This design was run with modified .lib files in place of the original ASAP7 PDK's. Gate delays, capacitances and power were changed (see the excerpt below), so these are not the results of the original ASAP7. The PDK's .lef, .gds and wire RC files are unchanged.

### config.mk
export PLATFORM = asap7
export DESIGN_NAME = regfile_write_arbiter
export DESIGN_NICKNAME = d
export VERILOG_FILES = /design/src/rtl/regfile_write_arbiter_pkg.sv /design/src/rtl/regfile_write_arbiter_wb_priority_fsm.sv /design/src/rtl/regfile_write_arbiter.sv
export SDC_FILE = /design/constraint.sdc
export NUM_CORES = 1
export LEC_CHECK = 0
export BUFFER_PORTS_ARGS = -buffer_cell BUFx4_ASAP7_75t_R
export CAP_MARGIN = 10
export CORE_AREA = 1.2 1.2 12.5 12.7
export CORNER = TC
export CTS_BUF_LIST = BUFx4_ASAP7_75t_R BUFx8_ASAP7_75t_R
export DETAILED_ROUTE_END_ITERATION = 8
export DIE_AREA = 0 0 13.7 13.9
export GPL_TIMING_DRIVEN = 0
export HOLD_SLACK_MARGIN = 6.0
export PLACE_DENSITY_LB_ADDON = 0.12
export SLEW_MARGIN = 20
export SYNTH_ARGS = -nofsm -noshare
export SYNTH_HDL_FRONTEND = slang
export SYNTH_SLANG_ARGS = --single-unit
export TC_NLDM_LIB_FILES = /design/modified/asap7sc7p5t_AO_RVT_TT_nldm_211120.lib /design/modified/asap7sc7p5t_INVBUF_RVT_TT_nldm_220122.lib /design/modified/asap7sc7p5t_OA_RVT_TT_nldm_211120.lib /design/modified/asap7sc7p5t_SIMPLE_RVT_TT_nldm_211120.lib /design/modified/asap7sc7p5t_SEQ_RVT_TT_nldm_220123.lib
### constraint.sdc
# times in ps, capacitances in fF
create_clock -name clk -period 440 [get_ports clk]
set_input_delay 66 -clock clk [delete_from_list [all_inputs] [get_ports clk]]
set_output_delay 66 -clock clk [all_outputs]
set_load 1 [all_outputs]
### src/rtl/regfile_write_arbiter_pkg.sv
// Shared defaults and the writeback priority state type
// for the register-file write-port arbiter.
package regfile_write_arbiter_pkg;

  localparam int unsigned DATA_W_DEF   = 64;
  localparam int unsigned ADDR_W_DEF   = 5;
  localparam int unsigned ZERO_REG_DEF = 31;
  localparam int unsigned WAIT_W       = 4;

  typedef enum logic {
    PRI_P0 = 1'b0,
    PRI_P1 = 1'b1
  } wb_pri_e;

endpackage

### src/rtl/regfile_write_arbiter_wb_priority_fsm.sv
// Priority state plus starvation counter: hands priority to port 1
// once it has been refused MAX_WAIT times, and back after it writes.
module wb_priority_fsm
  import regfile_write_arbiter_pkg::*;
#(
  parameter int unsigned MAX_WAIT = 4
) (
  input  logic    clk,
  input  logic    rst_n,
  input  logic    p1_refused,
  input  logic    p1_accepted,
  input  logic    p1_real_accepted,
  output wb_pri_e pri_sel,
  output logic    p1_starving
);

  localparam logic [WAIT_W-1:0] WAIT_MAX = WAIT_W'(MAX_WAIT);

  wb_pri_e           state_q, state_d;
  logic [WAIT_W-1:0] wait_q, wait_d;

  always_ff @(posedge clk or negedge rst_n) begin
    if (!rst_n) begin
      state_q     <= PRI_P0;
      wait_q      <= '0;
      p1_starving <= 1'b0;
    end else begin
      state_q     <= state_d;
      wait_q      <= wait_d;
      p1_starving <= (state_d == PRI_P1);
    end
  end

  // Swap priority on the edge where the counter reaches its limit.
  always_comb begin
    state_d = state_q;
    wait_d  = wait_q;
    if (p1_accepted) begin
      wait_d = '0;
    end else if (p1_refused && (wait_q < WAIT_MAX)) begin
      wait_d = wait_q + WAIT_W'(1);
    end
    case (state_q)
      PRI_P0: if (wait_d == WAIT_MAX) state_d = PRI_P1;
      PRI_P1: if (p1_real_accepted) state_d = PRI_P0;
      default: state_d = PRI_P0;
    endcase
  end

  assign pri_sel = state_q;

endmodule

### src/rtl/regfile_write_arbiter.sv
// Shares the register bank write port between load writeback (port 0)
// and ALU writeback (port 1); zero-register writes are absorbed here.
module regfile_write_arbiter
  import regfile_write_arbiter_pkg::*;
#(
  parameter int unsigned DATA_W    = DATA_W_DEF,
  parameter int unsigned ADDR_W    = ADDR_W_DEF,
  parameter int unsigned MAX_WAIT  = 4,
  parameter int unsigned ZERO_REG  = ZERO_REG_DEF,
  parameter int unsigned DROP_ZERO = 1
) (
  input  logic              clk,
  input  logic              rst_n,
  input  logic              p0_valid,
  output logic              p0_ready,
  input  logic [ADDR_W-1:0] p0_reg,
  input  logic [DATA_W-1:0] p0_data,
  input  logic              p1_valid,
  output logic              p1_ready,
  input  logic [ADDR_W-1:0] p1_reg,
  input  logic [DATA_W-1:0] p1_data,
  output logic              wr_en,
  output logic [ADDR_W-1:0] wr_reg,
  output logic [DATA_W-1:0] wr_data,
  output logic              p1_starving
);

  localparam logic [ADDR_W-1:0] ZERO_IDX = ADDR_W'(ZERO_REG);
  localparam logic              DROP_EN  = (DROP_ZERO != 0);

  logic    p0_drop, p1_drop;
  logic    p0_real, p1_real;
  logic    p0_grant, p1_grant;
  wb_pri_e pri_sel;

  assign p0_drop = p0_valid && DROP_EN && (p0_reg == ZERO_IDX);
  assign p1_drop = p1_valid && DROP_EN && (p1_reg == ZERO_IDX);
  assign p0_real = p0_valid && !p0_drop;
  assign p1_real = p1_valid && !p1_drop;

  // Same-register conflicts always go to the older port 0 so port 1 lands last.
  always_comb begin
    p0_grant = 1'b0;
    p1_grant = 1'b0;
    if (p0_real && p1_real) begin
      if ((p0_reg == p1_reg) || (pri_sel == PRI_P0)) p0_grant = 1'b1;
      else                                           p1_grant = 1'b1;
    end else begin
      p0_grant = p0_real;
      p1_grant = p1_real;
    end
  end

  assign p0_ready = rst_n && (p0_drop || p0_grant);
  assign p1_ready = rst_n && (p1_drop || p1_grant);

  wb_priority_fsm #(
    .MAX_WAIT (MAX_WAIT)
  ) u_fsm (
    .clk              (clk),
    .rst_n            (rst_n),
    .p1_refused       (p1_real && !p1_grant),
    .p1_accepted      (p1_valid && p1_ready),
    .p1_real_accepted (p1_grant),
    .pri_sel          (pri_sel),
    .p1_starving      (p1_starving)
  );

  always_ff @(posedge clk or negedge rst_n) begin
    if (!rst_n) begin
      wr_en   <= 1'b0;
      wr_reg  <= '0;
      wr_data <= '0;
    end else begin
      wr_en <= p0_grant || p1_grant;
      if (p0_grant) begin
        wr_reg  <= p0_reg;
        wr_data <= p0_data;
      end else if (p1_grant) begin
        wr_reg  <= p1_reg;
        wr_data <= p1_data;
      end
    end
  end

endmodule

### asap7_excerpts/config.mk
# From asap7/config.mk (excerpt)
# A value set with ?= is a default, which the design's own settings replace.
export DONT_USE_CELLS          = *x1p*_ASAP7* *xp*_ASAP7*
export DONT_USE_CELLS          += SDF* ICG*
export PLACE_DENSITY ?= 0.60
export MIN_ROUTING_LAYER       ?= M2
export MIN_CLK_ROUTING_LAYER   ?= M4
export MAX_ROUTING_LAYER       ?= M7
### asap7_excerpts/tech.lef
# From asap7/lef/asap7_tech_1x_201209.lef (excerpt)
LAYER M2
  TYPE ROUTING ;
  DIRECTION HORIZONTAL ;
  WIDTH 0.018 ;
  PITCH 0.045 0.036 ;
END M2
LAYER M3
  TYPE ROUTING ;
  DIRECTION VERTICAL ;
  PITCH 0.036 ;
  WIDTH 0.018 ;
END M3
LAYER M4
  TYPE ROUTING ;
  DIRECTION HORIZONTAL ;
  PITCH 0.048 ;
  WIDTH 0.024 ;
END M4
LAYER M5
  TYPE ROUTING ;
  DIRECTION VERTICAL ;
  PITCH 0.048 ;
  WIDTH 0.024 ;
END M5
LAYER M6
  TYPE ROUTING ;
  DIRECTION HORIZONTAL ;
  PITCH 0.064 ;
  WIDTH 0.032 ;
END M6
LAYER M7
  TYPE ROUTING ;
  DIRECTION VERTICAL ;
  PITCH 0.064 ;
  WIDTH 0.032 ;
  TYPE ROUTING ;
  DIRECTION VERTICAL ;
END M7
# From asap7/lef/asap7sc7p5t_28_R_1x_220121a.lef (excerpt)
SITE asap7sc7p5t
  CLASS CORE ;
  SIZE 0.054 BY 0.270 ;
END asap7sc7p5t
### asap7_excerpts/setRC.tcl
# From asap7/setRC.tcl (excerpt)
# kohm/um and fF/um, for estimates until the routed wires are extracted.
set_layer_rc -layer M2 -resistance 4.62311E-02 -capacitance 1.84542E-01
set_layer_rc -layer M3 -resistance 3.63251E-02 -capacitance 1.53955E-01
set_layer_rc -layer M4 -resistance 2.03083E-02 -capacitance 1.89434E-01
set_layer_rc -layer M5 -resistance 1.93005E-02 -capacitance 1.71593E-01
set_layer_rc -layer M6 -resistance 1.18619E-02 -capacitance 1.76146E-01
set_layer_rc -layer M7 -resistance 1.25311E-02 -capacitance 1.47030E-01
set_wire_rc -signal -resistance 3.23151E-02 -capacitance 1.73323E-01
set_wire_rc -clock -resistance 5.13971E-02 -capacitance 1.44549E-01
### asap7_excerpts/modified/cells.lib
/* Modified .lib (not the original ASAP7 values) */
/* Excerpt of the modified library that the flow read. It holds, for a selection of cell families,
   the type with the most total area after synthesis of the first run. Some cells of the worst setup
   path after layout of the first run are included. Delay tables are given for some arcs of that
   path, cut to the rows and columns near its slews and loads. Of an arc's conditions, only those
   that set its delay on the path are kept. The other tables are samples, cut to their first index
   points. All files have the units and conditions of the first. Other cells, attributes and tables
   are omitted. */
/* /design/modified/asap7sc7p5t_AO_RVT_TT_nldm_211120.lib (modified) */
library (asap7sc7p5t_AO_RVT_TT_nldm_211120) {
  delay_model : table_lookup;
  capacitive_load_unit (1,ff);
  leakage_power_unit : "1pW";
  time_unit : "1ps";
  voltage_unit : "1V";
  input_threshold_pct_fall : 50;
  input_threshold_pct_rise : 50;
  nom_voltage : 0.7;
  output_threshold_pct_fall : 50;
  output_threshold_pct_rise : 50;
  slew_lower_threshold_pct_fall : 10;
  slew_lower_threshold_pct_rise : 10;
  slew_upper_threshold_pct_fall : 90;
  slew_upper_threshold_pct_rise : 90;
  lu_table_template (delay_template_7x7_x1) {
    variable_1 : input_net_transition;
    variable_2 : total_output_net_capacitance;
  }
  power_lut_template (power_template_7x7_x1) {
    variable_1 : input_transition_time;
    variable_2 : total_output_net_capacitance;
  }
  cell (AO32x1_ASAP7_75t_R) {
    area : 0.11664;
    leakage_power () {
      value : 148.685;
    }
    pin (Y) {
      direction : output;
      function : "(A1 * A2 * A3) + (B1 * B2)";
      timing () {
        related_pin : "A1";
        timing_sense : positive_unate;
        timing_type : combinational;
        cell_rise (delay_template_7x7_x1) {
          index_1 ("5, 10, 20");
          index_2 ("0.72, 1.44, 2.88");
          values ( \
            "32.4055, 37.78, 47.1966", \
            "34.2993, 39.7525, 49.1656", \
            "38.7923, 44.2309, 53.6435" \
          );
        }
      }
      internal_power () {
        related_pin : "B2";
        when : "(!A1 * !A2 * !A3 * B1)";
        rise_power (power_template_7x7_x1) {
          index_1 ("5, 10");
          index_2 ("0.72, 1.44");
          values ( \
            "0.102733, 0.106459", \
            "0.100209, 0.103892" \
          );
        }
      }
    }
    pin (A1) {
      direction : input;
      capacitance : 0.477279;
    }
    pin (A2) {
      direction : input;
      capacitance : 0.396028;
    }
    pin (A3) {
      direction : input;
      capacitance : 0.442061;
    }
    pin (B1) {
      direction : input;
      capacitance : 0.420898;
    }
    pin (B2) {
      direction : input;
      capacitance : 0.381076;
    }
  }
}
/* /design/modified/asap7sc7p5t_INVBUF_RVT_TT_nldm_220122.lib (modified) */
library (asap7sc7p5t_INVBUF_RVT_TT_nldm_211120) {
  lu_table_template (delay_template_7x7_x1) {
    variable_1 : input_net_transition;
    variable_2 : total_output_net_capacitance;
  }
  power_lut_template (power_template_7x7_x1) {
    variable_1 : input_transition_time;
    variable_2 : total_output_net_capacitance;
  }
  cell (BUFx2_ASAP7_75t_R) {
    area : 0.0729;
    leakage_power () {
      value : 193.725;
    }
    pin (Y) {
      direction : output;
      function : "A";
    }
    pin (A) {
      direction : input;
      capacitance : 0.619764;
    }
  }
  cell (BUFx4f_ASAP7_75t_R) {
    area : 0.11664;
    pin (Y) {
      direction : output;
      function : "A";
      timing () {
        related_pin : "A";
        timing_sense : positive_unate;
        timing_type : combinational;
        cell_rise (delay_template_7x7_x1) {
          index_1 ("10, 20, 40");
          index_2 ("2.88, 5.76, 11.52");
          values ( \
            "25.2154, 29.8387, 38.2464", \
            "29.8108, 34.378, 42.7354", \
            "36.9105, 41.621, 50.0848" \
          );
        }
      }
    }
    pin (A) {
      direction : input;
      capacitance : 1.16486;
    }
  }
  cell (INVx1_ASAP7_75t_R) {
    area : 0.04374;
    leakage_power () {
      value : 59.3442;
    }
    pin (Y) {
      direction : output;
      function : "!A";
      internal_power () {
        related_pin : "A";
        rise_power (power_template_7x7_x1) {
          index_1 ("5, 10");
          index_2 ("0.72, 1.44, 2.88");
          values ( \
            "0.125223, 0.1285, 0.130713", \
            "0.119724, 0.122815, 0.123762" \
          );
        }
      }
    }
    pin (A) {
      direction : input;
      capacitance : 0.657124;
    }
  }
  cell (INVx2_ASAP7_75t_R) {
    area : 0.05832;
    pin (Y) {
      direction : output;
      function : "!A";
      timing () {
        related_pin : "A";
        timing_sense : negative_unate;
        timing_type : combinational;
        cell_fall (delay_template_7x7_x1) {
          index_1 ("40, 80");
          index_2 ("1.44, 2.88");
          values ( \
            "22.6796, 31.0945", \
            "29.5909, 41.231" \
          );
        }
      }
    }
    pin (A) {
      direction : input;
      capacitance : 1.26438;
    }
  }
}
/* /design/modified/asap7sc7p5t_OA_RVT_TT_nldm_211120.lib (modified) */
library (asap7sc7p5t_OA_RVT_TT_nldm_211120) {
  lu_table_template (delay_template_7x7_x1) {
    variable_1 : input_net_transition;
    variable_2 : total_output_net_capacitance;
  }
  cell (OA211x2_ASAP7_75t_R) {
    area : 0.11664;
    pin (Y) {
      direction : output;
      function : "(A1 * B * C) + (A2 * B * C)";
      timing () {
        related_pin : "C";
        timing_sense : positive_unate;
        timing_type : combinational;
        when : "(A1 * A2 * B)";
        cell_fall (delay_template_7x7_x1) {
          index_1 ("10, 20");
          index_2 ("2.88, 5.76");
          values ( \
            "79.4711, 91.4497", \
            "85.8913, 97.8142" \
          );
        }
      }
    }
    pin (A1) {
      direction : input;
      capacitance : 0.561306;
    }
    pin (A2) {
      direction : input;
      capacitance : 0.594444;
    }
    pin (B) {
      direction : input;
      capacitance : 0.452884;
    }
    pin (C) {
      direction : input;
      capacitance : 0.465122;
    }
  }
  cell (OA21x2_ASAP7_75t_R) {
    area : 0.10206;
    leakage_power () {
      value : 359.2;
    }
    pin (Y) {
      direction : output;
      function : "(A1 * B) + (A2 * B)";
    }
    pin (A1) {
      direction : input;
      capacitance : 0.637887;
    }
    pin (A2) {
      direction : input;
      capacitance : 0.672625;
    }
    pin (B) {
      direction : input;
      capacitance : 0.658552;
    }
  }
}
/* /design/modified/asap7sc7p5t_SIMPLE_RVT_TT_nldm_211120.lib (modified) */
library (asap7sc7p5t_SIMPLE_RVT_TT_nldm_211120) {
  lu_table_template (delay_template_7x7_x1) {
    variable_1 : input_net_transition;
    variable_2 : total_output_net_capacitance;
  }
  cell (AND5x2_ASAP7_75t_R) {
    area : 0.2916;
    leakage_power () {
      value : 292.751;
    }
    pin (Y) {
      direction : output;
      function : "(A * B * C * D * E)";
      timing () {
        related_pin : "A";
        timing_sense : positive_unate;
        timing_type : combinational;
        cell_rise (delay_template_7x7_x1) {
          index_1 ("5, 10");
          index_2 ("5.76, 11.52");
          values ( \
            "57.953, 76.5975", \
            "59.4859, 78.1209" \
          );
        }
      }
    }
    pin (A) {
      direction : input;
      capacitance : 1.12708;
    }
    pin (B) {
      direction : input;
      capacitance : 1.07234;
    }
    pin (C) {
      direction : input;
      capacitance : 1.10493;
    }
    pin (D) {
      direction : input;
      capacitance : 1.07081;
    }
    pin (E) {
      direction : input;
      capacitance : 1.05648;
    }
  }
  cell (NAND2x1_ASAP7_75t_R) {
    area : 0.08748;
    leakage_power () {
      value : 131.379;
    }
    pin (Y) {
      direction : output;
      function : "(!A) + (!B)";
      timing () {
        related_pin : "A";
        timing_sense : negative_unate;
        timing_type : combinational;
        cell_rise (delay_template_7x7_x1) {
          index_1 ("5, 10");
          index_2 ("0.72, 1.44");
          values ( \
            "11.311, 14.542", \
            "13.1808, 16.5179" \
          );
        }
      }
    }
    pin (A) {
      direction : input;
      capacitance : 1.0991;
    }
    pin (B) {
      direction : input;
      capacitance : 1.09927;
    }
  }
  cell (NOR2x1_ASAP7_75t_R) {
    area : 0.08748;
    leakage_power () {
      value : 138.686;
    }
    pin (Y) {
      direction : output;
      function : "(!A * !B)";
    }
    pin (A) {
      direction : input;
      capacitance : 0.951292;
    }
    pin (B) {
      direction : input;
      capacitance : 0.966321;
    }
  }
  cell (NOR2x2_ASAP7_75t_R) {
    area : 0.1458;
    pin (Y) {
      direction : output;
      function : "(!A * !B)";
      timing () {
        related_pin : "A";
        timing_sense : negative_unate;
        timing_type : combinational;
        cell_rise (delay_template_7x7_x1) {
          index_1 ("20, 40");
          index_2 ("1.44, 2.88");
          values ( \
            "19.4316, 24.1758", \
            "24.0643, 29.7595" \
          );
        }
      }
    }
    pin (A) {
      direction : input;
      capacitance : 1.83425;
    }
    pin (B) {
      direction : input;
      capacitance : 1.94829;
    }
  }
  cell (OR2x2_ASAP7_75t_R) {
    area : 0.08748;
    leakage_power () {
      value : 201.249;
    }
    pin (Y) {
      direction : output;
      function : "(A) + (B)";
    }
    pin (A) {
      direction : input;
      capacitance : 0.53712;
    }
    pin (B) {
      direction : input;
      capacitance : 0.55201;
    }
  }
  cell (OR3x1_ASAP7_75t_R) {
    area : 0.08748;
    pin (Y) {
      direction : output;
      function : "(A) + (B) + (C)";
      timing () {
        related_pin : "B";
        timing_sense : positive_unate;
        timing_type : combinational;
        cell_fall (delay_template_7x7_x1) {
          index_1 ("10, 20, 40, 80");
          index_2 ("0.72, 1.44");
          values ( \
            "48.2843, 54.344", \
            "52.3327, 58.3949", \
            "59.9044, 66.0405", \
            "71.303, 77.7522" \
          );
        }
      }
    }
    pin (A) {
      direction : input;
      capacitance : 0.627;
    }
    pin (B) {
      direction : input;
      capacitance : 0.586246;
    }
    pin (C) {
      direction : input;
      capacitance : 0.586549;
    }
  }
  cell (TIEHIx1_ASAP7_75t_R) {
    area : 0.04374;
    leakage_power () {
      value : 1.97287;
    }
    pin (H) {
      direction : output;
      function : "1";
    }
  }
  cell (XOR2x2_ASAP7_75t_R) {
    area : 0.16038;
    leakage_power () {
      value : 445.089;
    }
    pin (Y) {
      direction : output;
      function : "(A * !B) + (!A * B)";
      timing () {
        related_pin : "A";
        timing_sense : positive_unate;
        timing_type : combinational;
        when : "!B";
        cell_rise (delay_template_7x7_x1) {
          index_1 ("5, 10, 20");
          index_2 ("1.44, 2.88");
          values ( \
            "23.7412, 27.7677", \
            "24.9845, 29.0082", \
            "27.2898, 31.2947" \
          );
        }
      }
    }
    pin (A) {
      direction : input;
      capacitance : 1.17867;
    }
    pin (B) {
      direction : input;
      capacitance : 1.2442;
    }
  }
}
/* /design/modified/asap7sc7p5t_SEQ_RVT_TT_nldm_220123.lib (modified) */
library (asap7sc7p5t_SEQ_RVT_TT_nldm_220123) {
  lu_table_template (delay_template_7x7) {
    variable_1 : input_net_transition;
    variable_2 : total_output_net_capacitance;
  }
  power_lut_template (passive_power_template_7x1) {
    variable_1 : input_transition_time;
  }
  cell (DFFASRHQNx1_ASAP7_75t_R) {
    area : 0.37908;
    leakage_power () {
      value : 354.923;
    }
    pin (QN) {
      direction : output;
      function : "IQN";
      timing () {
        related_pin : "CLK";
        timing_sense : non_unate;
        timing_type : rising_edge;
        cell_rise (delay_template_7x7) {
          index_1 ("20, 40, 80");
          index_2 ("1.44, 2.88, 5.76");
          values ( \
            "70.1879, 79.907, 95.9846", \
            "76.5299, 86.2615, 102.344", \
            "85.5388, 95.2704, 111.352" \
          );
        }
      }
    }
    pin (CLK) {
      direction : input;
      capacitance : 0.648059;
      internal_power () {
        when : "(!D * !RESETN * !SETN * !QN)";
        rise_power (passive_power_template_7x1) {
          index_1 ("5, 10");
          values ( \
            "0.320417, 0.31693" \
          );
        }
      }
    }
    pin (D) {
      direction : input;
      capacitance : 0.786351;
    }
    pin (RESETN) {
      direction : input;
      capacitance : 1.03571;
    }
    pin (SETN) {
      direction : input;
      capacitance : 1.51123;
    }
    ff (IQN,IQNN) {
      clear : "!SETN";
      clocked_on : "CLK";
      next_state : "!D";
      preset : "!RESETN";
    }
  }
}
(results with the modified .lib)
======== Word level (Yosys, flattened, before mapping) ========
Index checks and enable logic that the tools add are counted.
word-level totals
  logic and storage cells ................. 43
  bits of input ports ..................... 142
  register bits ........................... 75
  output and inout port bits .............. 73
cells by class
  bitwise operators ....................... 1
  equality and inequality tests ........... 4
  muxes and demuxes ....................... 13
  order comparisons ....................... 1
  add/subtract/negate cells ............... 1
  reductions and logical operators ........ 18
operators by type and width
  operator             count
  $mux 64              2
  $eq 5x5->1 const B   2
  $logic_and 1x1->1    10
  $mux 5               2
  $mux 4               2
  $mux 1               6
  $eq 5x5->1           1
  $add 4x1->4 const B  1
  $eq 4x3->1 const B   1
  $logic_or 1x1->1     4
  $lt 4x3->1 const B   1
  $logic_not 1->1      3
  $pmux 1 s2           1
  $reduce_bool 2->1    1
  $not 1->1            1

======== Depth between registers and ports, before layout ========
Gate-level depths: netlist of the first run.
  depth in word-level cells ............... 14
  depth in mapped cells ................... 7
  mapped depth without buffers ............ 5

======== Modules after synthesis ========
Synthesis of the first run repeated with hierarchy kept, for this count alone.
second synthesis, totals
  cell total of the unflattened synthesis .. 284
  area total of the unflattened synthesis .. 50.563 um2
by module, submodules not included
  module                 cells an instance  times used  seq. area each (um2)  area an instance (um2)
  regfile_write_arbiter  257                1           26.536                46.700
  wb_priority_fsm        27                 1           1.895                 3.864

======== Worst setup path after synthesis of the first run ========
OpenSTA, ideal clock, no wires.
  kind .................................... input -> output
  start point ............................. input p1_reg[1]
  end point ............................... output p0_ready
  buffers on the path ..................... 1
  stages on the path ...................... 6
  path slack .............................. -40.4 ps
  data arrival time ....................... 414.4 ps
  data required time ...................... 374.0 ps
  cell sequence ........................... AND5x2 -> NOR2x2 -> OA211x2 -> BUFx6f -> NOR2x2 -> OA21x2
between the ends
  cells in the longest elaborated chain, start to end .. 8
ends and longest elaborated chain
  what                   line                         RTL
  start, declared        regfile_write_arbiter.sv:20  input logic [ADDR_W-1:0] p1_reg,
  $eq 5x5->1             regfile_write_arbiter.sv:37  assign p1_drop = p1_valid && DROP_EN && (p1_reg == ZERO_IDX);
  $logic_and 1x1->1      regfile_write_arbiter.sv:37
  $logic_not 1->1        regfile_write_arbiter.sv:39  assign p1_real = p1_valid && !p1_drop;
  $logic_and 1x1->1      regfile_write_arbiter.sv:39
  $logic_and 1x1->1      regfile_write_arbiter.sv:45  if (p0_real && p1_real) begin
  $mux 1 (*)             regfile_write_arbiter.sv:45
  $logic_or 1x1->1 (*)   regfile_write_arbiter.sv:54  assign p0_ready = rst_n && (p0_drop || p0_grant);
  $logic_and 1x1->1 (*)  regfile_write_arbiter.sv:54
  end, declared          regfile_write_arbiter.sv:15  output logic p0_ready,
Every way passes the cells marked *; elsewhere a longest branch is shown, timed or not.

======== Use of the excerpt's cells after synthesis of the first run ========
cells by type
  cell              count  area of all instances (um2)
  DFFASRHQNx1       75     28.431
  AO32x1            62     7.232
  INVx1             80     3.499
  BUFx2             21     1.531
  OA21x2            10     1.021
  XOR2x2            5      0.802
  NOR2x1            5      0.437
  OA211x2           3      0.350
  AND5x2            1      0.292
  NOR2x2            2      0.292
  NAND2x1           3      0.262
  OR2x2             3      0.262
  OR3x1             2      0.175
  INVx2             1      0.058
  TIEHIx1           1      0.044
  other types (13)  90     10.046
  total             364    54.733

======== Slew, load and delay along the final worst setup path of the first run ========
Extracted parasitics: loads include the wires, and delays are computed at the effective capacitance, not at the whole load.
start of the path
  kind .................................... register -> output
  clock arrival at the launching flip-flop .. 96.4 ps
arcs
  cell         arc        edge in and out  input wire delay (ps)  input slew (ps)  fanout  load (fF)  arc delay (ps)  output arrival (ps)
  DFFASRHQNx1  CLK -> QN  rise -> rise     0.0                    38.8             2       2.41       82.6            179.0
  INVx2        A -> Y     rise -> fall     0.3                    40.6             3       2.56       29.2            208.5
  OR3x1        B -> Y     fall -> fall     0.3                    33.1             1       0.52       55.6            264.4
  OA211x2      C -> Y     fall -> fall     0.0                    18.7             2       2.98       85.3            349.8
  NOR2x2       A -> Y     fall -> rise     0.4                    39.3             2       1.71       24.9            375.1
  OA21x2       A2 -> Y    rise -> rise     0.2                    24.3             1       1.59       49.4            424.7
  BUFx4f       A -> Y     rise -> rise     0.3                    25.8             1       1.15       29.1            454.0
at the end point
  data arrival time ....................... 454.1 ps
  data required time ...................... 374.0 ps
  path slack .............................. -80.1 ps

(results with the modified .lib)
==> results.tsv, run 1 <==
stage	metric	value	unit
run_status	outcome	finished, violations left	
run_status	violated checks	negative setup slack	
clock_network	CTS root buf	BUFx4_ASAP7_75t_R	
worst_setup_path	Arrival @ worst endpoint	454	ps
worst_setup_path	largest fanout on the critical path	3	
final_layout	commonest non-fill, non-tap cell in the layout	BUFx4_ASAP7_75t_R	
timing	min Tclk post-route	520	ps
route	number of routed nets with antenna violations	0	
timing	actual transition at the worst max-transition pin	178	ps
worst_setup_path	timing startpoint of the critical path	u_fsm.p1_starving	
route	Vias per Instance	6.31	
grt	GRT Resource Usage Total	10.3	%
worst_setup_path	worst reg2reg path endpoint	wr_data[24]	
floorplanning	placeable core region	127	sq um
synth	number of warnings reported in the yosys synthesis log	1	
final_layout	antenna cells	0	
floorplanning	overall die width	13.7	microns
floorplanning	Die Ht	13.9	microns
floorplanning	starting utilization of the core area	43.0	%
worst_setup_path	R2R cell count	6	
grt	residual overflow from global routing	0	
pwr	total leakage power	0.0930	uW
worst_setup_path	type of element launching the critical path	flop	
timing	Final Hold Viols	0	
clock_network	number of levels the H-tree was split into	3	
final_layout	proportion of layout cells with a drive suffix above 1	56.3	%
route	drt wl/cell	2.00	microns
floorplanning	IO Pins	215	
floorplanning	area enclosed by the die boundary	190	sq um
worst_setup_path	reg-to-reg startpoint	u_fsm.p1_starving	
worst_setup_path	CP required	374	ps
synth	Post-Syn Area	54.7	sq um
grt	wire length of the first global-routing pass	2.48	mm
pwr	overall power consumption	728	uW
timing	unrepaired setup endpoints after global routing	yes	
synth	portion of the post-synthesis area used by sequential elements	51.9	%
clock_network	clock transition time at the flip-flop clock pins of the worst setup and hold paths	39	ps
route	Initial DRC Count	127	
placed_design	post-place setup slack	-159	ps
worst_setup_path	critical path start-end classification	reg -> out	
route	number of search-and-repair iterations in the first detailed-routing pass	3	
clock_network	cts bufs inserted	9	
timing	final number of setup-violating endpoints	8	
synth	count of state elements after synthesis	75	
clock_network	clock tree from TritonCTS	built	
placed_design	GPL Wtd Cong	0.573	
final_layout	flip-flop count of the largest register, all copies and words added	64	
placed_design	DPL Wire Length	1.27	mm
synth	Synth Area per Inst	0.150	sq um
timing	period utilisation layout	118	%
worst_hold_path	worst hold path depth	2	
route	wirelength, routed	1.64	mm
grt	pin count of the biggest net entering global routing	34	
final_layout	final design instance area without fill	89.5	sq um
placed_design	area of placed instances	83.0	sq um
floorplanning	FP Rows	42	
job	max-capacitance violation count	0	
clock_network	worst-skew pair later-pin latency	96	ps
final_layout	area added between synthesis and finish	63.6	%
final_layout	number of nets at the end of the flow	876	
worst_setup_path	Worst Setup EP	p0_ready	
timing	final critical-path setup slack	-80.1	ps
pwr	power density over the cells	8140	mW/mm^2
pwr	worst IR drop on VDD	6.12	mV
synth	instance count of the mapped netlist	364	
timing	Relative slew margins	44.5	%
worst_hold_path	Hold Path Class	in -> reg	
clock_network	clock net sink count	75	
worst_setup_path	crit end category	output port	
synth	Synth cell types	28	
timing	worst clock skew on the final layout	6.32	ps
clock_network	Bufs on Longest Clock Path	2	
route	final routed DRC violation total	0	
placed_design	input/output buffers	214	
final_layout	highest-count cells in the layout ignoring fill and taps	BUFx4_ASAP7_75t_R (220), INVx1_ASAP7_75t_R (82), BUFx2_ASAP7_75t_R (82)	
route	Vias	5197	
timing	final slew viol count	0	
grt	number of global-route vias before repair	4968	
worst_setup_path	Register-to-Register Setup Slack	-6	ps
timing	Achievable Freq	1.92	GHz
==> per-stage QoR <==
stage / cells / setup TNS, ps / utilization [%] / hold slack (ps)
2_1_floorplan: 438 / -366 / - / 41.9
3_3_place_gp: 736 / -6470 / 64.6 / 84.1
3_5_place_dp: 738 / -6529 / 65.2 / 85.9
4_1_cts: 761 / -269 / 66.8 / 6.32
5_1_grt: 823 / -325 / 70.3 / 8.83
6_report: 823 / -148 / 70.3 / 16.6
==> cell usage after synthesis <==
cell	instances	area, sq um
AND2x2_ASAP7_75t_R	1	0.0875
AO21x1_ASAP7_75t_R	5	0.437
OR2x6_ASAP7_75t_R	1	0.175
DFFASRHQNx1_ASAP7_75t_R	75	28.4
INVx2_ASAP7_75t_R	1	0.0583
AND5x2_ASAP7_75t_R	1	0.292
AOI22x1_ASAP7_75t_R	7	1.02
BUFx6f_ASAP7_75t_R	8	1.17
OR2x2_ASAP7_75t_R	3	0.262
TIEHIx1_ASAP7_75t_R	1	0.0437
AO32x1_ASAP7_75t_R	62	7.23
OA211x2_ASAP7_75t_R	3	0.350
NAND2x1_ASAP7_75t_R	3	0.262
AOI21x1_ASAP7_75t_R	1	0.117
NOR2x1_ASAP7_75t_R	5	0.437
OR3x1_ASAP7_75t_R	2	0.175
NOR2x2_ASAP7_75t_R	2	0.292
INVx1_ASAP7_75t_R	80	3.50
XOR2x2_ASAP7_75t_R	5	0.802
BUFx2_ASAP7_75t_R	21	1.53
OA21x2_ASAP7_75t_R	10	1.02
OR5x1_ASAP7_75t_R	2	0.233
AND5x1_ASAP7_75t_R	1	0.117
OAI22x1_ASAP7_75t_R	1	0.146
OR4x1_ASAP7_75t_R	1	0.102
XNOR2x2_ASAP7_75t_R	1	0.160
AO21x2_ASAP7_75t_R	60	6.12
NOR3x1_ASAP7_75t_R	1	0.160
==> critical path, cell delays in order, from the launching register on <==
cell and delay (ps):
DFFASRHQNx1_ASAP7_75t_R 83, INVx2_ASAP7_75t_R 29, OR3x1_ASAP7_75t_R 56, OA211x2_ASAP7_75t_R 85, NOR2x2_ASAP7_75t_R 25, OA21x2_ASAP7_75t_R 49, BUFx4f_ASAP7_75t_R 29
==> metal layers <==
layer	wire length, microns	global-route usage, %
M3	741	18.0
M7	0	0
M2	550	20.6
M4	199	5.27
M5	152	7.56
M6	0	0
==> cell type report <==
| type | count | area [sq um] |
|---|---|---|
| tie cells | 75 | 3.28 |
| plain buffers | 27 | 2.55 |
| clock inverters | 7 | 0.394 |
| fillers | 682 | 37.8 |
| inverters | 81 | 3.57 |
| flip-flops and latches | 75 | 28.4 |
| well taps | 84 | 2.45 |
| repair buffers | 287 | 27.9 |
| multi-input cells | 178 | 20.0 |
| clock buffers | 9 | 0.919 |
==> what timing repair did <==
action | 4_1_cts | 5_1_grt
pin swaps | 5 | 3
setup endpoints to repair | 64 | 69
gates resized for setup | 5 | 0
hold buffers | 3 | 60
cloned | 0 | 0
hold endpoints to repair | 23 | 60
setup buffers | 5 | 3
==> how the worst min path moves through the flow <==
stage               startpoint                 to
2_1_floorplan            rst_n  u_fsm.p1_starving
3_3_place_gp   u_fsm.wait_q[2]    u_fsm.wait_q[2]
3_5_place_dp   u_fsm.wait_q[2]    u_fsm.wait_q[2]
4_1_cts            p0_data[27]        wr_data[27]
5_1_grt              p0_reg[0]          wr_reg[0]
6_report             p0_reg[0]          wr_reg[0]
==> where the power goes <==
group,switching (uW),internal (uW)
logic,118,199
clock network,86.5,50.3
registers,16.9,258
total,221,507
==> cell families (layout without fill, tap and decap cells) <==
| family | Yosys count | in the layout | synth area share (%) |
|---|---|---|---|
| other cells | 1 | 75 | 0.0799 |
| simple gates | 23 | 23 | 4.74 |
| compound gates | 149 | 149 | 30.0 |
| buf+inv | 110 | 411 | 11.4 |
| xor+xnor | 6 | 6 | 1.76 |
| flops | 75 | 75 | 51.9 |
Power figures use the tool's default switching activity.
==> run 2: changes to the inputs <==
--- a/config.mk
+++ b/config.mk
@@ -8,13 +8,13 @@
 export BUFFER_PORTS_ARGS = -buffer_cell BUFx4_ASAP7_75t_R
 export CAP_MARGIN = 10
-export CORE_AREA = 1.2 1.2 12.5 12.7
+export CORE_AREA = 1.2 1.2 11.5 11.7
 export CORNER = TC
 export CTS_BUF_LIST = BUFx4_ASAP7_75t_R BUFx8_ASAP7_75t_R
 export DETAILED_ROUTE_END_ITERATION = 8
-export DIE_AREA = 0 0 13.7 13.9
+export DIE_AREA = 0 0 12.7 12.9
 export GPL_TIMING_DRIVEN = 0
 export HOLD_SLACK_MARGIN = 6.0
 export PLACE_DENSITY_LB_ADDON = 0.12
-export SLEW_MARGIN = 20
+export SLEW_MARGIN = 15
 export SYNTH_ARGS = -nofsm -noshare
 export SYNTH_HDL_FRONTEND = slang
==> constraint.sdc (replaced) <==
# times in ps, capacitances in fF
create_clock -name clk -period 600 [get_ports clk]
set_input_delay 90 -clock clk [delete_from_list [all_inputs] [get_ports clk]]
set_output_delay 90 -clock clk [all_outputs]
set_load 0.5 [all_outputs]
(results with the modified .lib)
==> results.tsv, run 2 (same netlist as run 1, synthesis figures left out) <==
stage	metric	value	unit	change
timing	Final Hold Viols	0		unchanged
clock_network	Bufs on Longest Clock Path	2		unchanged
timing	worst clock skew on the final layout	6.90	ps	+0.581 ps
grt	GRT Resource Usage Total	11.2	%	+0.96 points
route	highest routed metal layer	M5		
route	final routed DRC violation total	0		unchanged
worst_setup_path	reg-to-reg startpoint	u_fsm.p1_starving		
floorplanning	IO Pins	215		unchanged
timing	unrepaired setup endpoints after global routing	no		
clock_network	clock net sink count	75		unchanged
worst_setup_path	largest fanout on the critical path	9		+6
route	M2 Routed Length	465	microns	-15%
timing	period utilisation layout	98.0	%	
clock_network	number of levels the H-tree was split into	3		unchanged
timing	final slew viol count	0		unchanged
grt	wire length of the first global-routing pass	2.33	mm	-6.1%
pwr	overall power consumption	524	uW	-28%
route	Vias	4970		-4.4%
grt	pin count of the biggest net entering global routing	79		+130%
timing	Relative slew margins	76.8	%	+32 points
floorplanning	overall die width	12.7	microns	-7.3%
floorplanning	area enclosed by the die boundary	164	sq um	-14%
run_status	outcome	finished, final reports clean		
floorplanning	placeable core region	105	sq um	-18%
worst_setup_path	Worst Setup EP	p1_ready		
placed_design	GPL Wtd Cong	0.565		-1.3%
route	M3 wire length	711	microns	-4.0%
clock_network	CTS root buf	BUFx4_ASAP7_75t_R		
final_layout	final cell count without fillers	753		-8.5%
route	drt wl/cell	2.08	microns	+4.0%
worst_setup_path	worst reg2reg path endpoint	wr_data[2]		
route	number of search-and-repair iterations in the first detailed-routing pass	4		+1
final_layout	area added between synthesis and finish	55.0	%	
final_layout	highest-count cells in the layout ignoring fill and taps	BUFx4_ASAP7_75t_R (222), INVx1_ASAP7_75t_R (80), DFFASRHQNx1_ASAP7_75t_R (75), TIEHIx1_ASAP7_75t_R (75), AO32x1_ASAP7_75t_R (62)		
final_layout	area of combinational cells with multiple inputs	20.0	sq um	unchanged
route	number of routed nets with antenna violations	0		unchanged
final_layout	number of fill cells in the layout	529		-22%
clock_network	clock tree from TritonCTS	built		
final_layout	antenna cells	0		unchanged
final_layout	commonest non-fill, non-tap cell in the layout	BUFx4_ASAP7_75t_R		
pwr	total leakage power	0.0871	uW	-6.4%
timing	actual transition at the worst max-transition pin	74.2	ps	-104 ps
route	routed length on M4	233	microns	+17%
clock_network	worst-skew pair later-pin latency	97	ps	about the same
timing	final critical-path setup slack	11.7	ps	+91.8 ps
placed_design	input/output buffers	214		unchanged
clock_network	cts bufs inserted	9		unchanged
route	Vias per Instance	6.60		+4.5%
job	max-capacitance violation count	0		unchanged
floorplanning	starting utilization of the core area	52.3	%	+9.3 points
worst_setup_path	R2R cell count	8		+2
route	wirelength, routed	1.56	mm	-4.9%
final_layout	number of nets at the end of the flow	814		-7.1%
pwr	worst IR drop on VDD	2.70	mV	-56%
placed_design	placed cell count	728		-1.4%
final_layout	flip-flop count of the largest register, all copies and words added	64		unchanged
placed_design	DPL Wire Length	1.22	mm	-3.8%
timing	min Tclk post-route	588	ps	
worst_setup_path	CP required	510	ps	+136 ps
final_layout	proportion of layout cells with a drive suffix above 1	52.6	%	-3.7 points
floorplanning	Die Ht	12.9	microns	-7.2%
grt	residual overflow from global routing	0		unchanged
floorplanning	FP Rows	38		-9.5%
final_layout	area used by sequential logic in the layout	28.4	sq um	unchanged
worst_setup_path	type of element launching the critical path	input pin		
clock_network	clock transition time at the flip-flop clock pins of the worst setup and hold paths	39	ps	about the same
placed_design	post-place setup slack	-50.2	ps	+109 ps
worst_setup_path	timing startpoint of the critical path	p1_reg[3]		
worst_setup_path	Arrival @ worst endpoint	498	ps	+44 ps
route	Initial DRC Count	72		-43%
worst_setup_path	Register-to-Register Setup Slack	146	ps	+151 ps
grt	number of global-route vias before repair	4745		-4.5%
timing	Achievable Freq	1.70	GHz	
timing	final number of setup-violating endpoints	0		-8
worst_setup_path	critical path start-end classification	in -> out		
pwr	power density over the cells	6170	mW/mm^2	-24%
worst_hold_path	Hold Path Class	in -> async		
worst_setup_path	crit end category	output port		
timing	summed negative setup slack over all endpoints	0	ps	+148 ps
-- run 2: cell type report --
class                   count  share of cell area, %
clock inverters             7                  0.601
multi-input cells         178                   23.6
tie cells                  75                   3.87
clock buffers               9                   1.08
inverters                  81                   4.21
well taps                  76                   2.61
repair buffers            223                   27.4
plain buffers              29                   3.18
flip-flops and latches     75                   33.5
-- run 2: metal layers --
| layer | vias up | global-route usage [%] |
|---|---|---|
| M7 | - | 0 |
| M6 | 0 | 0 |
| M5 | 0 | 6.49 |
| M4 | 135 | 6.28 |
| M3 | 460 | 21.2 |
| M2 | 2549 | 21.9 |
| M1 | 1826 | - |
-- run 2: through the flow --
step / util [%] / hold slack, ps / cell area (sq um)
floorplan: - / 65.9 / 58.0
global placement: 78.3 / 85.9 / 82.0
finish: 81.0 / 19.0 / 84.8
detailed placement: 78.3 / 87.4 / 82.0
global route: 81.0 / 14.6 / 84.8
CTS: 79.9 / 30.7 / 83.7
-- run 2: worst min path at each step --
stage | startpoint | to | slack, ps
5_1_grt | rst_n | wr_data[54] | 15
3_5_place_dp | u_fsm.wait_q[2] | u_fsm.wait_q[2] | 87
4_1_cts | p0_data[25] | wr_data[25] | 31
3_3_place_gp | u_fsm.wait_q[2] | u_fsm.wait_q[2] | 86
6_report | rst_n | wr_data[54] | 19
2_1_floorplan | rst_n | u_fsm.p1_starving | 66
-- run 2: repair_timing --
action | CTS | global route
setup endpoints to repair | 1 | 2
resized for setup | 1 | 0
setup buffers | 2 | 4
hold buffers | 0 | 1
pin swaps | 1 | 2
hold endpoints to repair | 0 | 15
-- run 2: where the power goes --
group	switching [uW]	internal, uW	leakage, uW
clock	66.9	38.4	0.00215
sequential	12.5	189	0.0162
combinational	79.3	138	0.0687
-- run 2: worst max-delay path, cell delays in order --
cell,delay (ps)
BUFx4_ASAP7_75t_R,35
XOR2x2_ASAP7_75t_R,32
OR5x1_ASAP7_75t_R,86
AO21x1_ASAP7_75t_R,39
BUFx2_ASAP7_75t_R,45
OA211x2_ASAP7_75t_R,73
BUFx2_ASAP7_75t_R,47
BUFx4_ASAP7_75t_R,48
==> run 3: changes to the inputs <==
Settings changed: CORE_AREA 1.2 1.2 11.5 11.7 to 1.2 1.2 11.8 12, DIE_AREA 0 0 12.7 12.9 to 0 0 13 13.2.
(results with the modified .lib)
==> results.tsv, run 3 (same netlist as run 1, synthesis figures left out) <==
stage	metric	value	unit	change
worst_hold_path	Hold Path Class	in -> async		
pwr	worst IR drop on VDD	3.26	mV	+21%
pwr	power density over the cells	6110	mW/mm^2	-1.1%
route	drt wl/cell	2.06	microns	-0.64%
clock_network	number of levels the H-tree was split into	3		unchanged
route	wirelength, routed	1.56	mm	-0.51%
worst_setup_path	largest fanout on the critical path	9		unchanged
final_layout	area added between synthesis and finish	54.7	%	
final_layout	proportion of layout cells with a drive suffix above 1	52.4	%	-0.22 points
route	number of search-and-repair iterations in the first detailed-routing pass	4		unchanged
timing	final number of setup-violating endpoints	0		unchanged
route	final routed DRC violation total	0		unchanged
placed_design	input/output buffers	214		unchanged
timing	Achievable Freq	1.71	GHz	+0.49%
worst_setup_path	reg-to-reg startpoint	u_fsm.p1_starving		
route	routed length on M4	268	microns	+15%
timing	final slew viol count	0		unchanged
worst_setup_path	type of element launching the critical path	input pin		
timing	Worst Hold Slack	20.0	ps	+0.988 ps
route	Initial DRC Count	83		+15%
timing	worst clock skew on the final layout	6.23	ps	-0.677 ps
timing	min Tclk post-route	585	ps	-2.88 ps
final_layout	final standard cell utilization of the core	76.4	%	-4.6 points
floorplanning	area enclosed by the die boundary	172	sq um	+4.7%
grt	wire length of the first global-routing pass	2.36	mm	+1.2%
worst_setup_path	critical path start-end classification	in -> out		
worst_setup_path	Register-to-Register Setup Slack	142	ps	-4 ps
route	Vias per Instance	6.53		-1.1%
final_layout	final design instance area without fill	84.7	sq um	-0.17%
run_status	outcome	finished, final reports clean		
final_layout	commonest non-fill, non-tap cell in the layout	BUFx4_ASAP7_75t_R		
placed_design	DPL Wire Length	1.22	mm	+0.22%
floorplanning	placeable core region	111	sq um	+5.9%
route	Vias	4920		-1.0%
route	M3 wire length	689	microns	-3.1%
final_layout	number of fill cells in the layout	582		+10%
route	M2 Routed Length	448	microns	-3.7%
final_layout	highest-count cells in the layout ignoring fill and taps	BUFx4_ASAP7_75t_R (222), INVx1_ASAP7_75t_R (81), DFFASRHQNx1_ASAP7_75t_R (75), TIEHIx1_ASAP7_75t_R (75), AO32x1_ASAP7_75t_R (62)		
clock_network	Bufs on Longest Clock Path	2		unchanged
clock_network	worst-skew pair later-pin latency	95	ps	-2 ps
clock_network	clock tree from TritonCTS	built		
grt	pin count of the biggest net entering global routing	79		unchanged
timing	Relative slew margins	71.0	%	-5.8 points
pwr	overall power consumption	517	uW	-1.3%
clock_network	cts bufs inserted	9		unchanged
timing	period utilisation layout	97.6	%	-0.48 points
grt	residual overflow from global routing	0		unchanged
floorplanning	starting utilization of the core area	49.4	%	-2.9 points
worst_setup_path	timing startpoint of the critical path	p1_reg[3]		
route	number of routed nets with antenna violations	0		unchanged
final_layout	area used by sequential logic in the layout	28.4	sq um	unchanged
placed_design	area of placed instances	82.1	sq um	about the same
floorplanning	overall die width	13	microns	+2.4%
pwr	total leakage power	0.0867	uW	-0.46%
grt	GRT Resource Usage Total	10.8	%	-0.46 points
clock_network	clock transition time at the flip-flop clock pins of the worst setup and hold paths	38	ps	about the same
timing	actual transition at the worst max-transition pin	92.8	ps	+18.6 ps
final_layout	number of nets at the end of the flow	813		-0.12%
final_layout	antenna cells	0		unchanged
job	max-capacitance violation count	0		unchanged
grt	number of global-route vias before repair	4871		+2.7%
floorplanning	FP Rows	39		+2.6%
floorplanning	IO Pins	215		unchanged
clock_network	CTS root buf	BUFx4_ASAP7_75t_R		
timing	Final Hold Viols	0		unchanged
worst_setup_path	crit end category	output port		
worst_setup_path	Arrival @ worst endpoint	495	ps	-3 ps
final_layout	flip-flop count of the largest register, all copies and words added	64		unchanged
clock_network	clock net sink count	75		unchanged
placed_design	GPL Wtd Cong	0.563		-0.39%
timing	unrepaired setup endpoints after global routing	no		
floorplanning	Die Ht	13.2	microns	+2.3%
worst_setup_path	CP required	510	ps	about the same
final_layout	area of combinational cells with multiple inputs	20.0	sq um	unchanged
run 3: metrics by stage:
stage / TNS (ps) / setup WS (ps) / std cells
after floorplan: 0 / 74.0 / 438
after global placement: -60.7 / -46.7 / 730
after detailed placement: -46.8 / -46.8 / 730
after CTS: 0 / 0.393 / 747
after global routing: 0 / 2.52 / 754
final: 0 / 14.6 / 754
run 3: what timing repair did:
| item | CTS | global route |
|---|---|---|
| setup buffers | 1 | 4 |
| resized for setup | 1 | 0 |
| endpoints found under the setup margin | 1 | 2 |
| hold buffers | 0 | 1 |
| hold endpoints to repair | 0 | 20 |
| pin swaps | 1 | 1 |
run 3: final cells by class:
class | count | area share [%]
plain buffers | 29 | 3.18
clock buffers | 9 | 1.08
clock inverters | 7 | 0.465
inverters | 81 | 4.22
multi-input cells | 178 | 23.6
flip-flops and latches | 75 | 33.6
well taps | 78 | 2.69
tie cells | 75 | 3.87
repair buffers | 222 | 27.3
run 3: final timing paths:
| kind | to | depth (start not counted) |
|---|---|---|
| min reg2reg | u_fsm.wait_q[2] | 1 |
| min | u_fsm.wait_q[0] | 2 |
| min in group clk | wr_data[27] | 2 |
| max reg2reg | wr_data[26] | 7 |
| max in group asynchronous | wr_data[43] | 3 |
| max | p1_ready | 8 |
run 3: where the power goes:
part | switching [uW] | leakage (uW) | internal (uW)
clock | 63.0 | 0.00191 | 36.7
combinational | 78.6 | 0.0685 | 137
sequential | 12.5 | 0.0162 | 189
total | 154 | 0.0867 | 363
run 3: critical path, cell delays in order:
cell                 delay [ps]
BUFx4_ASAP7_75t_R            35
XOR2x2_ASAP7_75t_R           31
OR5x1_ASAP7_75t_R            86
AO21x1_ASAP7_75t_R           40
BUFx2_ASAP7_75t_R            46
OA211x2_ASAP7_75t_R          74
BUFx2_ASAP7_75t_R            45
BUFx4_ASAP7_75t_R            47
run 3: layer usage:
metal  global-route usage [%]  vias to the layer above  part of all wire [%]
M1                          -                     1824                     -
M2                       21.1                     2519                    29
M3                       19.1                      438                    44
M4                       7.26                      137                    17
M5                       6.55                        2                   9.5
M6                          0                        0                     0
M7                          0                        -                     0
